--- config.mk ---
export PLATFORM = ihp-sg13g2
export DESIGN_NAME = matmul_stream_ctrl_flat
export DESIGN_NICKNAME = d
export VERILOG_FILES = /design/src/rtl/matmul_stream_ctrl_pkg.sv /design/src/rtl/matmul_stream_ctrl_if.sv /design/src/rtl/matmul_stream_ctrl.sv /design/src/flat_wrapper.sv
export SDC_FILE = /design/constraint.sdc
export NUM_CORES = 1
export LEC_CHECK = 0
export ABC_CLOCK_PERIOD_IN_PS = 850
export BUFFER_PORTS_ARGS = -buffer_cell sg13g2_buf_2
export CORE_UTILIZATION = 25
export DETAILED_ROUTE_END_ITERATION = 7
export MAX_ROUTING_LAYER = Metal4
export PLACE_DENSITY = 0.42
export SYNTH_ARGS = -nofsm -noshare
export SYNTH_HDL_FRONTEND = slang
export SYNTH_SLANG_ARGS = --single-unit
--- constraint.sdc ---
create_clock -name clk -period 0.85 [get_ports clk]
set_input_delay 0.0425 -clock clk [delete_from_list [all_inputs] [get_ports clk]]
set_output_delay 0.0425 -clock clk [all_outputs]
set_load 0.03 [all_outputs]
--- src/rtl/matmul_stream_ctrl_pkg.sv ---
// Shared definitions for the 2x2 matrix multiplier stream controller.
// Package name: matmul_pkg.
package matmul_pkg;

   localparam int DEF_DATA_W = 8;
   localparam int DEF_RES_W  = 2 * DEF_DATA_W;

   localparam int N_IN  = 8;
   localparam int N_OUT = 4;

   typedef enum logic [1:0] {
      LOAD  = 2'd0,
      START = 2'd1,
      WAIT  = 2'd2,
      DRAIN = 2'd3
   } state_e;

endpackage

--- src/rtl/matmul_stream_ctrl_if.sv ---
// Element-in / result-out valid-ready stream pair for matmul_stream_ctrl.
// master: host/fabric side, slave: controller side.
interface matmul_stream_ctrl_if
   import matmul_pkg::*;
#(
   parameter int DATA_W = DEF_DATA_W,
   parameter int RES_W  = DEF_RES_W
);
   logic              in_valid;
   logic              in_ready;
   logic [DATA_W-1:0] in_data;
   logic              out_valid;
   logic              out_ready;
   logic [RES_W-1:0]  out_data;

   modport master (
      output in_valid, in_data, out_ready,
      input  in_ready, out_valid, out_data
   );

   modport slave (
      input  in_valid, in_data, out_ready,
      output in_ready, out_valid, out_data
   );
endinterface

--- src/rtl/matmul_stream_ctrl.sv ---
// Stream-side initiator for the 2x2 matrix multiplier: collects A0..A3,B0..B3,
// pulses mm_start, captures C0..C3 and returns them as a word stream.
// Optional feature: MATMUL_CTRL_OPCNT_EN adds the op_count output.
//
//   state | meaning
//   LOAD  | accept elements into operand regs, idx 0..7
//   START | one-cycle mm_start pulse
//   WAIT  | hold until mm_done, then capture results
//   DRAIN | present result[oidx] until four words have been taken
module matmul_stream_ctrl
   import matmul_pkg::*;
#(
   parameter int DATA_W = DEF_DATA_W,
   parameter int RES_W  = 2 * DATA_W
)
(
   input  logic              clk,
   input  logic              rst_n,
`ifdef MATMUL_CTRL_OPCNT_EN
   output logic [15:0]       op_count,
`endif
   matmul_stream_ctrl_if.slave bus,
   output logic              busy,
   output logic              mm_start,
   output logic [DATA_W-1:0] mm_A0,
   output logic [DATA_W-1:0] mm_A1,
   output logic [DATA_W-1:0] mm_A2,
   output logic [DATA_W-1:0] mm_A3,
   output logic [DATA_W-1:0] mm_B0,
   output logic [DATA_W-1:0] mm_B1,
   output logic [DATA_W-1:0] mm_B2,
   output logic [DATA_W-1:0] mm_B3,
   input  logic              mm_done,
   input  logic [RES_W-1:0]  mm_C0,
   input  logic [RES_W-1:0]  mm_C1,
   input  logic [RES_W-1:0]  mm_C2,
   input  logic [RES_W-1:0]  mm_C3
);

   localparam logic [2:0] LAST_IN  = 3'(N_IN - 1);
   localparam logic [1:0] LAST_OUT = 2'(N_OUT - 1);

   state_e            state_q, state_d;
   logic [2:0]        idx;
   logic [1:0]        oidx;
   logic [DATA_W-1:0] opnd [N_IN];
   logic [RES_W-1:0]  res  [N_OUT];
   logic              in_fire, out_fire;

   // Handshake outputs decode straight from state; out_data is zero outside DRAIN.
   assign bus.in_ready  = (state_q == LOAD);
   assign bus.out_valid = (state_q == DRAIN);
   assign bus.out_data  = (state_q == DRAIN) ? res[oidx] : '0;
   assign busy          = (state_q != LOAD);
   assign mm_start      = (state_q == START);

   assign in_fire  = bus.in_valid  & bus.in_ready;
   assign out_fire = bus.out_valid & bus.out_ready;

   assign mm_A0 = opnd[0];
   assign mm_A1 = opnd[1];
   assign mm_A2 = opnd[2];
   assign mm_A3 = opnd[3];
   assign mm_B0 = opnd[4];
   assign mm_B1 = opnd[5];
   assign mm_B2 = opnd[6];
   assign mm_B3 = opnd[7];

   // State register.
   always_ff @(posedge clk or negedge rst_n) begin
      if (!rst_n) state_q <= LOAD;
      else        state_q <= state_d;
   end

   // Next-state decode.
   always_comb begin
      state_d = state_q;
      case (state_q)
         LOAD:    if (in_fire && idx == LAST_IN)    state_d = START;
         START:                                     state_d = WAIT;
         WAIT:    if (mm_done)                      state_d = DRAIN;
         DRAIN:   if (out_fire && oidx == LAST_OUT) state_d = LOAD;
         default:                                   state_d = LOAD;
      endcase
   end

   // Operand load: the only writer of mm_A*/mm_B*, so they stay put past LOAD.
   always_ff @(posedge clk or negedge rst_n) begin
      if (!rst_n) begin
         idx <= '0;
         for (int i = 0; i < N_IN; i++) opnd[i] <= '0;
      end else if (in_fire) begin
         opnd[idx] <= bus.in_data;
         idx       <= (idx == LAST_IN) ? 3'd0 : idx + 3'd1;
      end
   end

   // Result capture in WAIT; WAIT is only reached after the start edge, so a
   // sticky done from the previous operation already comes with fresh results.
   always_ff @(posedge clk or negedge rst_n) begin
      if (!rst_n) begin
         for (int i = 0; i < N_OUT; i++) res[i] <= '0;
      end else if (state_q == WAIT && mm_done) begin
         res[0] <= mm_C0;
         res[1] <= mm_C1;
         res[2] <= mm_C2;
         res[3] <= mm_C3;
      end
   end

   // Output word index; holds under backpressure.
   always_ff @(posedge clk or negedge rst_n) begin
      if (!rst_n)        oidx <= '0;
      else if (out_fire) oidx <= (oidx == LAST_OUT) ? 2'd0 : oidx + 2'd1;
   end

`ifdef MATMUL_CTRL_OPCNT_EN
   // Completed-operation counter, wraps at 16 bits.
   always_ff @(posedge clk or negedge rst_n) begin
      if (!rst_n)                            op_count <= '0;
      else if (out_fire && oidx == LAST_OUT) op_count <= op_count + 16'd1;
   end
`endif

endmodule

--- src/flat_wrapper.sv ---
// flat-port wrapper written by rule: the top's interface ports become plain ports
module matmul_stream_ctrl_flat import matmul_pkg::*;
#(
   parameter int DATA_W = DEF_DATA_W,
   parameter int RES_W  = 2 * DATA_W
)
  (clk, rst_n, busy, mm_start, mm_A0, mm_A1, mm_A2, mm_A3, mm_B0, mm_B1, mm_B2, mm_B3, mm_done, mm_C0, mm_C1, mm_C2, mm_C3, bus_in_valid, bus_in_data, bus_out_ready, bus_in_ready, bus_out_valid, bus_out_data);
  matmul_stream_ctrl_if #(.DATA_W(DATA_W), .RES_W(RES_W)) bus_i ();
  input  logic clk;
  input  logic rst_n;
  output logic busy;
  output logic mm_start;
  output logic [DATA_W-1:0] mm_A0;
  output logic [DATA_W-1:0] mm_A1;
  output logic [DATA_W-1:0] mm_A2;
  output logic [DATA_W-1:0] mm_A3;
  output logic [DATA_W-1:0] mm_B0;
  output logic [DATA_W-1:0] mm_B1;
  output logic [DATA_W-1:0] mm_B2;
  output logic [DATA_W-1:0] mm_B3;
  input  logic mm_done;
  input  logic [RES_W-1:0] mm_C0;
  input  logic [RES_W-1:0] mm_C1;
  input  logic [RES_W-1:0] mm_C2;
  input  logic [RES_W-1:0] mm_C3;
  input wire logic [$bits(bus_i.in_valid)-1:0] bus_in_valid;
  input wire logic [$bits(bus_i.in_data)-1:0] bus_in_data;
  input wire logic [$bits(bus_i.out_ready)-1:0] bus_out_ready;
  output wire logic [$bits(bus_i.in_ready)-1:0] bus_in_ready;
  output wire logic [$bits(bus_i.out_valid)-1:0] bus_out_valid;
  output wire logic [$bits(bus_i.out_data)-1:0] bus_out_data;
  assign bus_i.in_valid = bus_in_valid;
  assign bus_i.in_data = bus_in_data;
  assign bus_i.out_ready = bus_out_ready;
  assign bus_in_ready = bus_i.in_ready;
  assign bus_out_valid = bus_i.out_valid;
  assign bus_out_data = bus_i.out_data;
  matmul_stream_ctrl #(.DATA_W(DATA_W), .RES_W(RES_W)) u_core (.clk(clk), .rst_n(rst_n), .bus(bus_i), .busy(busy), .mm_start(mm_start), .mm_A0(mm_A0), .mm_A1(mm_A1), .mm_A2(mm_A2), .mm_A3(mm_A3), .mm_B0(mm_B0), .mm_B1(mm_B1), .mm_B2(mm_B2), .mm_B3(mm_B3), .mm_done(mm_done), .mm_C0(mm_C0), .mm_C1(mm_C1), .mm_C2(mm_C2), .mm_C3(mm_C3));
endmodule
# Yosys cells after proc, flatten, opt, wreduce, memory -nomap -nowiden
# Index checks and enable logic that the tools add are counted.
# totals
regBits	135
in_bits	77
wordCells	52
# classes
n_addsub	2
n_lt_le_gt_ge	3
n_eq_ne	8
muxes	13
n_bitwise	4
n_reduce_logical	7
# op_table
op	count
64-bit bitwise mux	1
16-bit two-way mux	3
16-bit binary-select mux with 2-bit select	1
8-bit demux with 3-bit select	1
2-bit two-way mux	4
8-bit two-way mux	1
2-bit one-hot mux with 4 select lines	1
2-bit equality test, second input constant	3
2-bit inequality test, second input constant	3
4-bit greater-or-equal comparator, second input constant	1
1-bit logical AND	4
4-bit by 1-bit less-than comparator with 1-bit output, second input constant	1
3-bit NOT with 4-bit output	1
3-bit by 1-bit adder with 3-bit output, second input constant	1
3-bit equality test, second input constant	1
3-bit greater-or-equal comparator, second input constant	1
3-bit two-way mux	1
2-bit NOT with 3-bit output	1
3-bit AND reduction	1
2-bit by 1-bit adder with 2-bit output, second input constant	1
1-bit bitwise AND	2
2-bit by 1-bit equality test with 1-bit output, second input constant	1
2-bit logical NOT	1
2-bit nonzero test	1

# Logic depth before layout (Yosys ltp)
# Gate-level depths: netlist of the first run.
# logic_depth
word_depth	6
mapped_depth	6
mapped_depth_nobuf	4

# Worst setup path after synthesis of the first run
# Ideal clock, no wire load.
# synth_path
path_kind	reg2reg
from	reg u_core.state_q[0]
to	reg u_core.opnd, in the netlist u_core.mm_B2[0]
setup_ps	122
t_arrival_ps	858
required_time_ps	728
setup_slack_ps	-131
stages_incl_launch_ff	7
synth_period_minus_slack_ps	981
path_cell_list	dfrbpq_1 or2_1 buf_4 inv_8 and4_1 buf_8 mux2_1
# synth_via
elab_chain_cells	2
# synth_lines
element	line_no	rtl
start: declaration	matmul_stream_ctrl.sv:43	state_e state_q, state_d;
start signal: assignment	matmul_stream_ctrl.sv:72	else state_q <= state_d;
2-bit logical NOT	matmul_stream_ctrl.sv:51	assign bus.in_ready = (state_q == LOAD);
via bus_in_ready	flat_wrapper.sv:29	output wire logic [$bits(bus_i.in_ready)-1:0] bus_in_ready;
1-bit bitwise AND	matmul_stream_ctrl.sv:57	assign in_fire = bus.in_valid & bus.in_ready;
end signal: indexed assignment	matmul_stream_ctrl.sv:93	opnd[idx] <= bus.in_data;
end: declaration	matmul_stream_ctrl.sv:46	logic [DATA_W-1:0] opnd [N_IN];
# The timed path passes the listed nets, and every way through them passes these cells.
# A chain may end at the register's enable or synchronous reset.

# Worst setup path in the final report of the first run
# layout_path
from	reg u_core.oidx[0]
to	out bus_out_data[6]
# layout_via
elab_chain_cells	5
# layout_lines
element	line_no	rtl
start: declaration	matmul_stream_ctrl.sv:45	logic [1:0] oidx;
start signal: assignment	matmul_stream_ctrl.sv:114	else if (out_fire) oidx <= (oidx == LAST_OUT) ? 2'd0 : oidx + 2'd1;
2-bit NOT with 3-bit output (implied by the code)	matmul_stream_ctrl.sv:53	assign bus.out_data = (state_q == DRAIN) ? res[oidx] : '0;
16-bit binary-select mux with 2-bit select	matmul_stream_ctrl.sv:53	
16-bit two-way mux (implied by the code) (2 in a row)	matmul_stream_ctrl.sv:53	
16-bit two-way mux	matmul_stream_ctrl.sv:53	
end: declaration	flat_wrapper.sv:31	output wire logic [$bits(bus_i.out_data)-1:0] bus_out_data;
# Every way passes these cells. The select of a mux whose other input is x is not followed.

==> flow_summary.ini, run 1 <==
[status]
status = finished with violations
violations = fanout limit, setup timing

[sta]
setup_viol = 152
tightestPinTransition_ps = 233
drv_fanout = 1
max_freq_mhz = 829
timing.final.crit_share = 1.42
skew_ps = 11.4
finalCriticalPeriod_ps = 1210
report.final.slew_viol_count = 0
slew_headroom = 0.907
holdWs_ps = 77.3
hold_violations = 0
worst_slack_ps = -356
rsz0062_at_grt = yes

[finish]
final-seq-area_um2 = 6620
finish.utilization = 0.402
multi_input_area_um2 = 3460
diodes = 0
drive_above_1_share = 0.413
nFillCells = 2386
areaGrowthSynthToFinish_pct = 57.3
num-nets-final = 787
fin_cells = 715

[floorplanning]
ioPinCount = 161
fp.dieW_um = 239
dieArea_um2 = 57300
num_tap_cells = 0
core_area_um2 = 40900
start_util = 0.255
fp.dieH_um = 239
fp-row-count = 53

[worst_setup_path]
rrSetupSlack_ps = -210
worstRegToRegCells = 7
crit_arrival_ps = 1160
path_class = flip-flop to primary output
crit_required_ps = 810
worstPathMaxFanout = 7
start_kind = flip-flop
cp-end-kind = primary output

[clocking]
clock-sinks = 135
cts_tree = built
clock_latency_ps = 370
clk_path_buf_depth = 3
cts.clk_slew.worst_paths_ps = 30
cts.htree.levels = 5
cts.root.buffer_cell = buf_8
cts_made_buffers = 49

[global_route]
grt_pass1_wl_mm = 35.7
grt_max_degree = 17
grt_pass1_vias = 4541
grt_overflow = 0
grtUsageTotal = 0.0784
antenna_found_initial = 0

[yosys]
avgSynthCellArea_um2 = 29.2
synthTopCellsByArea = dfrbpq_1 (63%), mux2_1 (22%), mux4_1 (5.8%)
yosysUniqueCellTypes = 24
synth_most_common_cell = dfrbpq_1
synth_seq_cells = 135
ys.flop_type = dfrbpq_1
synthesis.nets = 435
synth.top_cell.area_share = 0.633
synth_top_area_cell = dfrbpq_1
syn-instance-count = 358
netlist_top_cells_count = dfrbpq_1 (135), mux2_1 (128), and2_1 (16), mux4_1 (16), buf_4 (15)
ys_warn_count = 1
seq_area_frac_synth = 0.633
netlist_area_um2 = 10400

[pwr]
total_leakage_power_nw = 1710
finalPower_mw = 30.1
p_per_area_nw_per_um2 = 1830
ir_worst_vdd_uv = 19700

[detailed_routing]
drt_iter0_drc = 128
wl_per_cell_um = 34.1
via_per_inst = 5.50
drc = 0
wl_mm = 24.4
dr.pass1.iters = 4
ant_nets = 0
vias = 3932

[placement]
port_buffers = 160
dp.final_hpwl_mm = 18.2
gp_congestion = 0.690
dp_cells = 567

[min_path]
hold_depth = 5
hp-class = input port to flip-flop

[run]
cap_violations = 0
==> cells by family after synthesis <==
group	count (synthesis)	share of synthesized area
mux	144	0.281
flops	135	0.633
simple gates	37	0.0379
buf+inv	35	0.0393
xor+xnor	5	0.00695
compound gates	2	0.00174
==> metrics by stage <==
step	instance area [um^2]	TNS (ps)	setup WS (ps)
detailed placement	12600	-11170	-139
global placement	12600	-12260	-143
CTS	16100	-25490	-404
global route	16400	-32920	-450
floorplan	10500	-4080	-93.2
finish	16400	-24620	-356
==> state kept, by name, indices dropped and copies added (netlist names) <==
register / cells
u_core.mm_B1: 8
u_core.idx: 3
u_core.mm_A0: 8
u_core.mm_A1: 8
u_core.mm_B3: 8
u_core.mm_B2: 8
u_core.mm_B0: 8
u_core.mm_A3: 8
u_core.mm_A2: 8
u_core.state_q: 2
u_core.res: 64
u_core.oidx: 2
==> worst paths after layout <==
| path | startpoint | end |
|---|---|---|
| max | u_core.oidx[0] | bus_out_data[6] |
| min | bus_in_valid | u_core.idx[1] |
| max reg2reg | u_core.state_q[1] | u_core.mm_A1[4] |
| min reg2reg | u_core.res[15] | u_core.res[15] |
| max in group asynchronous | rst_n | u_core.mm_B1[7] |
| min in group asynchronous | rst_n | u_core.res[15] |
==> layout make-up <==
class                   count  share of cell area
clock buffers              49              0.0916
clock inverters             7             0.00232
inverters                   4             0.00243
multi-input cells         188               0.210
flip-flops and latches    135               0.403
repair buffers            332               0.290
==> layout by cell type, fill, tap and decap left out <==
cell,n
buf_2,155
dfrbpq_1,134
mux2_1,128
buf_8,76
dlygate4sd3_1,75
buf_16,32
buf_1,31
mux4_1,16
buf_4,12
and2_1,9
inv_1,9
and2_2,7
xnor2_1,5
nor4_2,4
nand2_2,3
nand4_1,3
or2_1,2
inv_8,1
inv_4,1
nor2b_2,1
nand3b_1,1
nor2b_1,1
and4_1,1
nor2_2,1
and3_1,1
o21ai_1,1
nand2_1,1
nor3_2,1
a21oi_1,1
nand3_1,1
dfrbpq_2,1
==> worst max-delay path, stage by stage, from the launching register on <==
cell and delay, ps:
dfrbpq_2 250, buf_16 120, mux4_1 230, and2_2 100, buf_8 80
==> routing by layer <==
layer	GRT usage	routed length [um]
Metal2	0.132	12400
Metal3	0.0978	11900
Metal4	0	44
Metal5	-	0
==> repair_timing <==
item	in CTS	in global routing
setup buffers	13	12
resized for setup	81	34
setup endpoints to repair	151	153
hold buffers	75	0
hold endpoints to repair	133	0
pin swaps	16	7
==> where the power goes <==
group	switching [mW]	internal [mW]
logic	3.61	5.99
clock network	2.34	5.60
registers	0.832	11.8
Note: power is estimated with default switching activity, not from simulation.
==> run 2: changes to the inputs <==
PLACE_DENSITY = 0.46   (was 0.42)
==> run 2 against run 1 <==
Net effect:
- core utilization is 2.7 points higher
- non-clock buffer count is 1 higher
- the flow still finishes with violations (fanout limit, setup timing)
- cell count is 0.14% higher
- worst hold slack hardly changed
- largest power group unchanged
- sequential share of layout area is 2.4 points lower
- highest routed layer unchanged
- total power is 4.2% higher
- critical path depth stayed put
- clock skew is 16 ps higher
- combinational power is 11% higher
- maximum frequency is 3.6% higher
- sequential power hardly changed
==> flow_summary.ini, run 2 (synthesis results as in run 1) <==
[status]
status = finished with violations
violations = fanout limit, setup timing

[pwr]
total_leakage_power_nw = 1680
p_per_area_nw_per_um2 = 1790
p_sw_frac = 0.225
clockPowerShare = 0.255
net-switching-power_mw = 7.07
ir_worst_vdd_uv = 28900
power_frac_seq = 0.406
combPwrFrac = 0.340
intPower_mw = 24.3
finalPower_mw = 31.4

[finish]
layout_common_cells = mux2_1 (128), dfrbpq_1 (117), buf_2 (116)
areaGrowthSynthToFinish_pct = 68.0
regMostFlops = u_core.res
drive_above_1_share = 0.457
num-nets-final = 788
mostFrequentLayoutCell = mux2_1
largest_reg_flops = 64
diodes = 0

[sta]
max_freq_mhz = 859
finalCriticalPeriod_ps = 1160
skew_ps = 27.8
fin_setup_tns_ps = -35090
timing.final.crit_share = 1.37
drv_fanout = 1
worst_slack_ps = -314
report.final.slew_viol_count = 0
tightestPinTransition_ps = 271
setup_viol = 150
rsz0062_at_grt = yes
slew_headroom = 0.892
hold_violations = 0

[placement]
port_buffers = 160
dp.final_hpwl_mm = 18.3
gp_congestion = 0.719
place_ws_ps = -152

[clocking]
cts.root.buffer_cell = buf_8
cts_made_buffers = 49
clock-sinks = 135
clock_latency_ps = 380
clk_path_buf_depth = 3
cts_tree = built
cts.htree.levels = 5
cts.clk_slew.worst_paths_ps = 30

[detailed_routing]
dr_wl_metal4_um = 2
drc = 0
wl_metal2_mm = 13.1
wl_per_cell_um = 35.4
wl_metal3_mm = 12.2
drt_iter0_drc = 99
vias = 4024
via_per_inst = 5.62
wl_mm = 25.3
ant_nets = 0
dr.pass1.iters = 4

[worst_setup_path]
cp-end-kind = primary output
cp_slowest_cell = dfrbpq_2
cp_slowest_stage_delay_ps = 240
start_kind = flip-flop
worstPathMaxFanout = 7
cp-startpoint = u_core.oidx[0]
path_class = flip-flop to primary output
crit_required_ps = 810
reg2reg_from = u_core.state_q[1]
worstPathCellList = buf_16, mux4_1, and2_2, buf_8
crit_arrival_ps = 1120

[run]
cap_violations = 0

[floorplanning]
num_tap_cells = 0
core_area_um2 = 40900
fp.dieH_um = 239
start_util = 0.255
ioPinCount = 161
dieArea_um2 = 57300
fp.dieW_um = 239
fp-row-count = 53

[global_route]
grt_max_degree = 17
antenna_found_initial = 0
grtUsageTotal = 0.0812
grt_pass1_vias = 4727
grt_pass1_wl_mm = 37.4
grt_overflow = 0

[min_path]
hp-class = input port to flip-flop
min_from = bus_in_valid
run 2: layout make-up:
type | count | area, um^2
Inverter | 4 | 39.9
Clock buffer | 49 | 1500
Clock inverter | 7 | 38.1
Sequential cell | 135 | 6650
Multi-Input combinational cell | 188 | 3470
Timing Repair Buffer | 333 | 5850
Fill cell | 2290 | 23300
run 2: power by group through the flow:
| stage | Combinational, mW | Clock, mW | Sequential (mW) |
|---|---|---|---|
| 6_report | 10.7 | 7.99 | 12.7 |
| 5_1_grt | 11.2 | 8.49 | 12.9 |
| 4_1_cts | 9.79 | 8.11 | 12.7 |
| 3_5_place_dp | 7.58 | 0 | 12.7 |
| 3_3_place_gp | 7.52 | 0 | 12.7 |
| 2_1_floorplan | 4.37 | 0 | 12.9 |
run 2: metal layers:
metal,GRT usage,up-vias,share of wire
Metal5,-,-,0
Metal4,0,0,0.000079
Metal3,0.103,2,0.48
Metal2,0.135,1896,0.52
Metal1,-,2126,-
run 2: worst max-delay path, delay by kind of cell, from the launching register on:
kind                   cells  cell delay (ps)
buffers and inverters      2              190
flip-flops                 1              240
multiplexers               1              220
AND/OR/NAND/NOR            1              110
run 2: what timing repair did:
item                                    4_1_cts  5_1_grt
hold buffers                                 74        0
pin swaps                                    12       10
gates cloned                                  0        0
setup buffers                                 8       15
endpoints found under the setup margin      148      170
hold endpoints to repair                    132        0
gates resized for setup                      93      118
run 2: per-stage QoR:
| stage | utilization | std cells | area, um^2 | hold slack (ps) |
|---|---|---|---|---|
| floorplan | - | 358 | 10500 | 140 |
| global placement | 0.314 | 566 | 12800 | 234 |
| detailed placement | 0.314 | 566 | 12800 | 237 |
| CTS | 0.406 | 704 | 16600 | 42.6 |
| global route | 0.429 | 716 | 17500 | 41.0 |
| finish | 0.429 | 716 | 17500 | 77.7 |
run 2: worst paths after layout:
check                                       end  slack [ps]  cells after the start
min in group asynchronous       u_core.mm_A1[7]         160                      2
worst min register to register   u_core.res[22]         310                      1
worst max register to register   u_core.res[51]        -280                      9
worst max-delay path            bus_out_data[5]        -310                      4
max in group asynchronous        u_core.oidx[0]         540                      3
worst min-delay path              u_core.idx[1]          80                      5
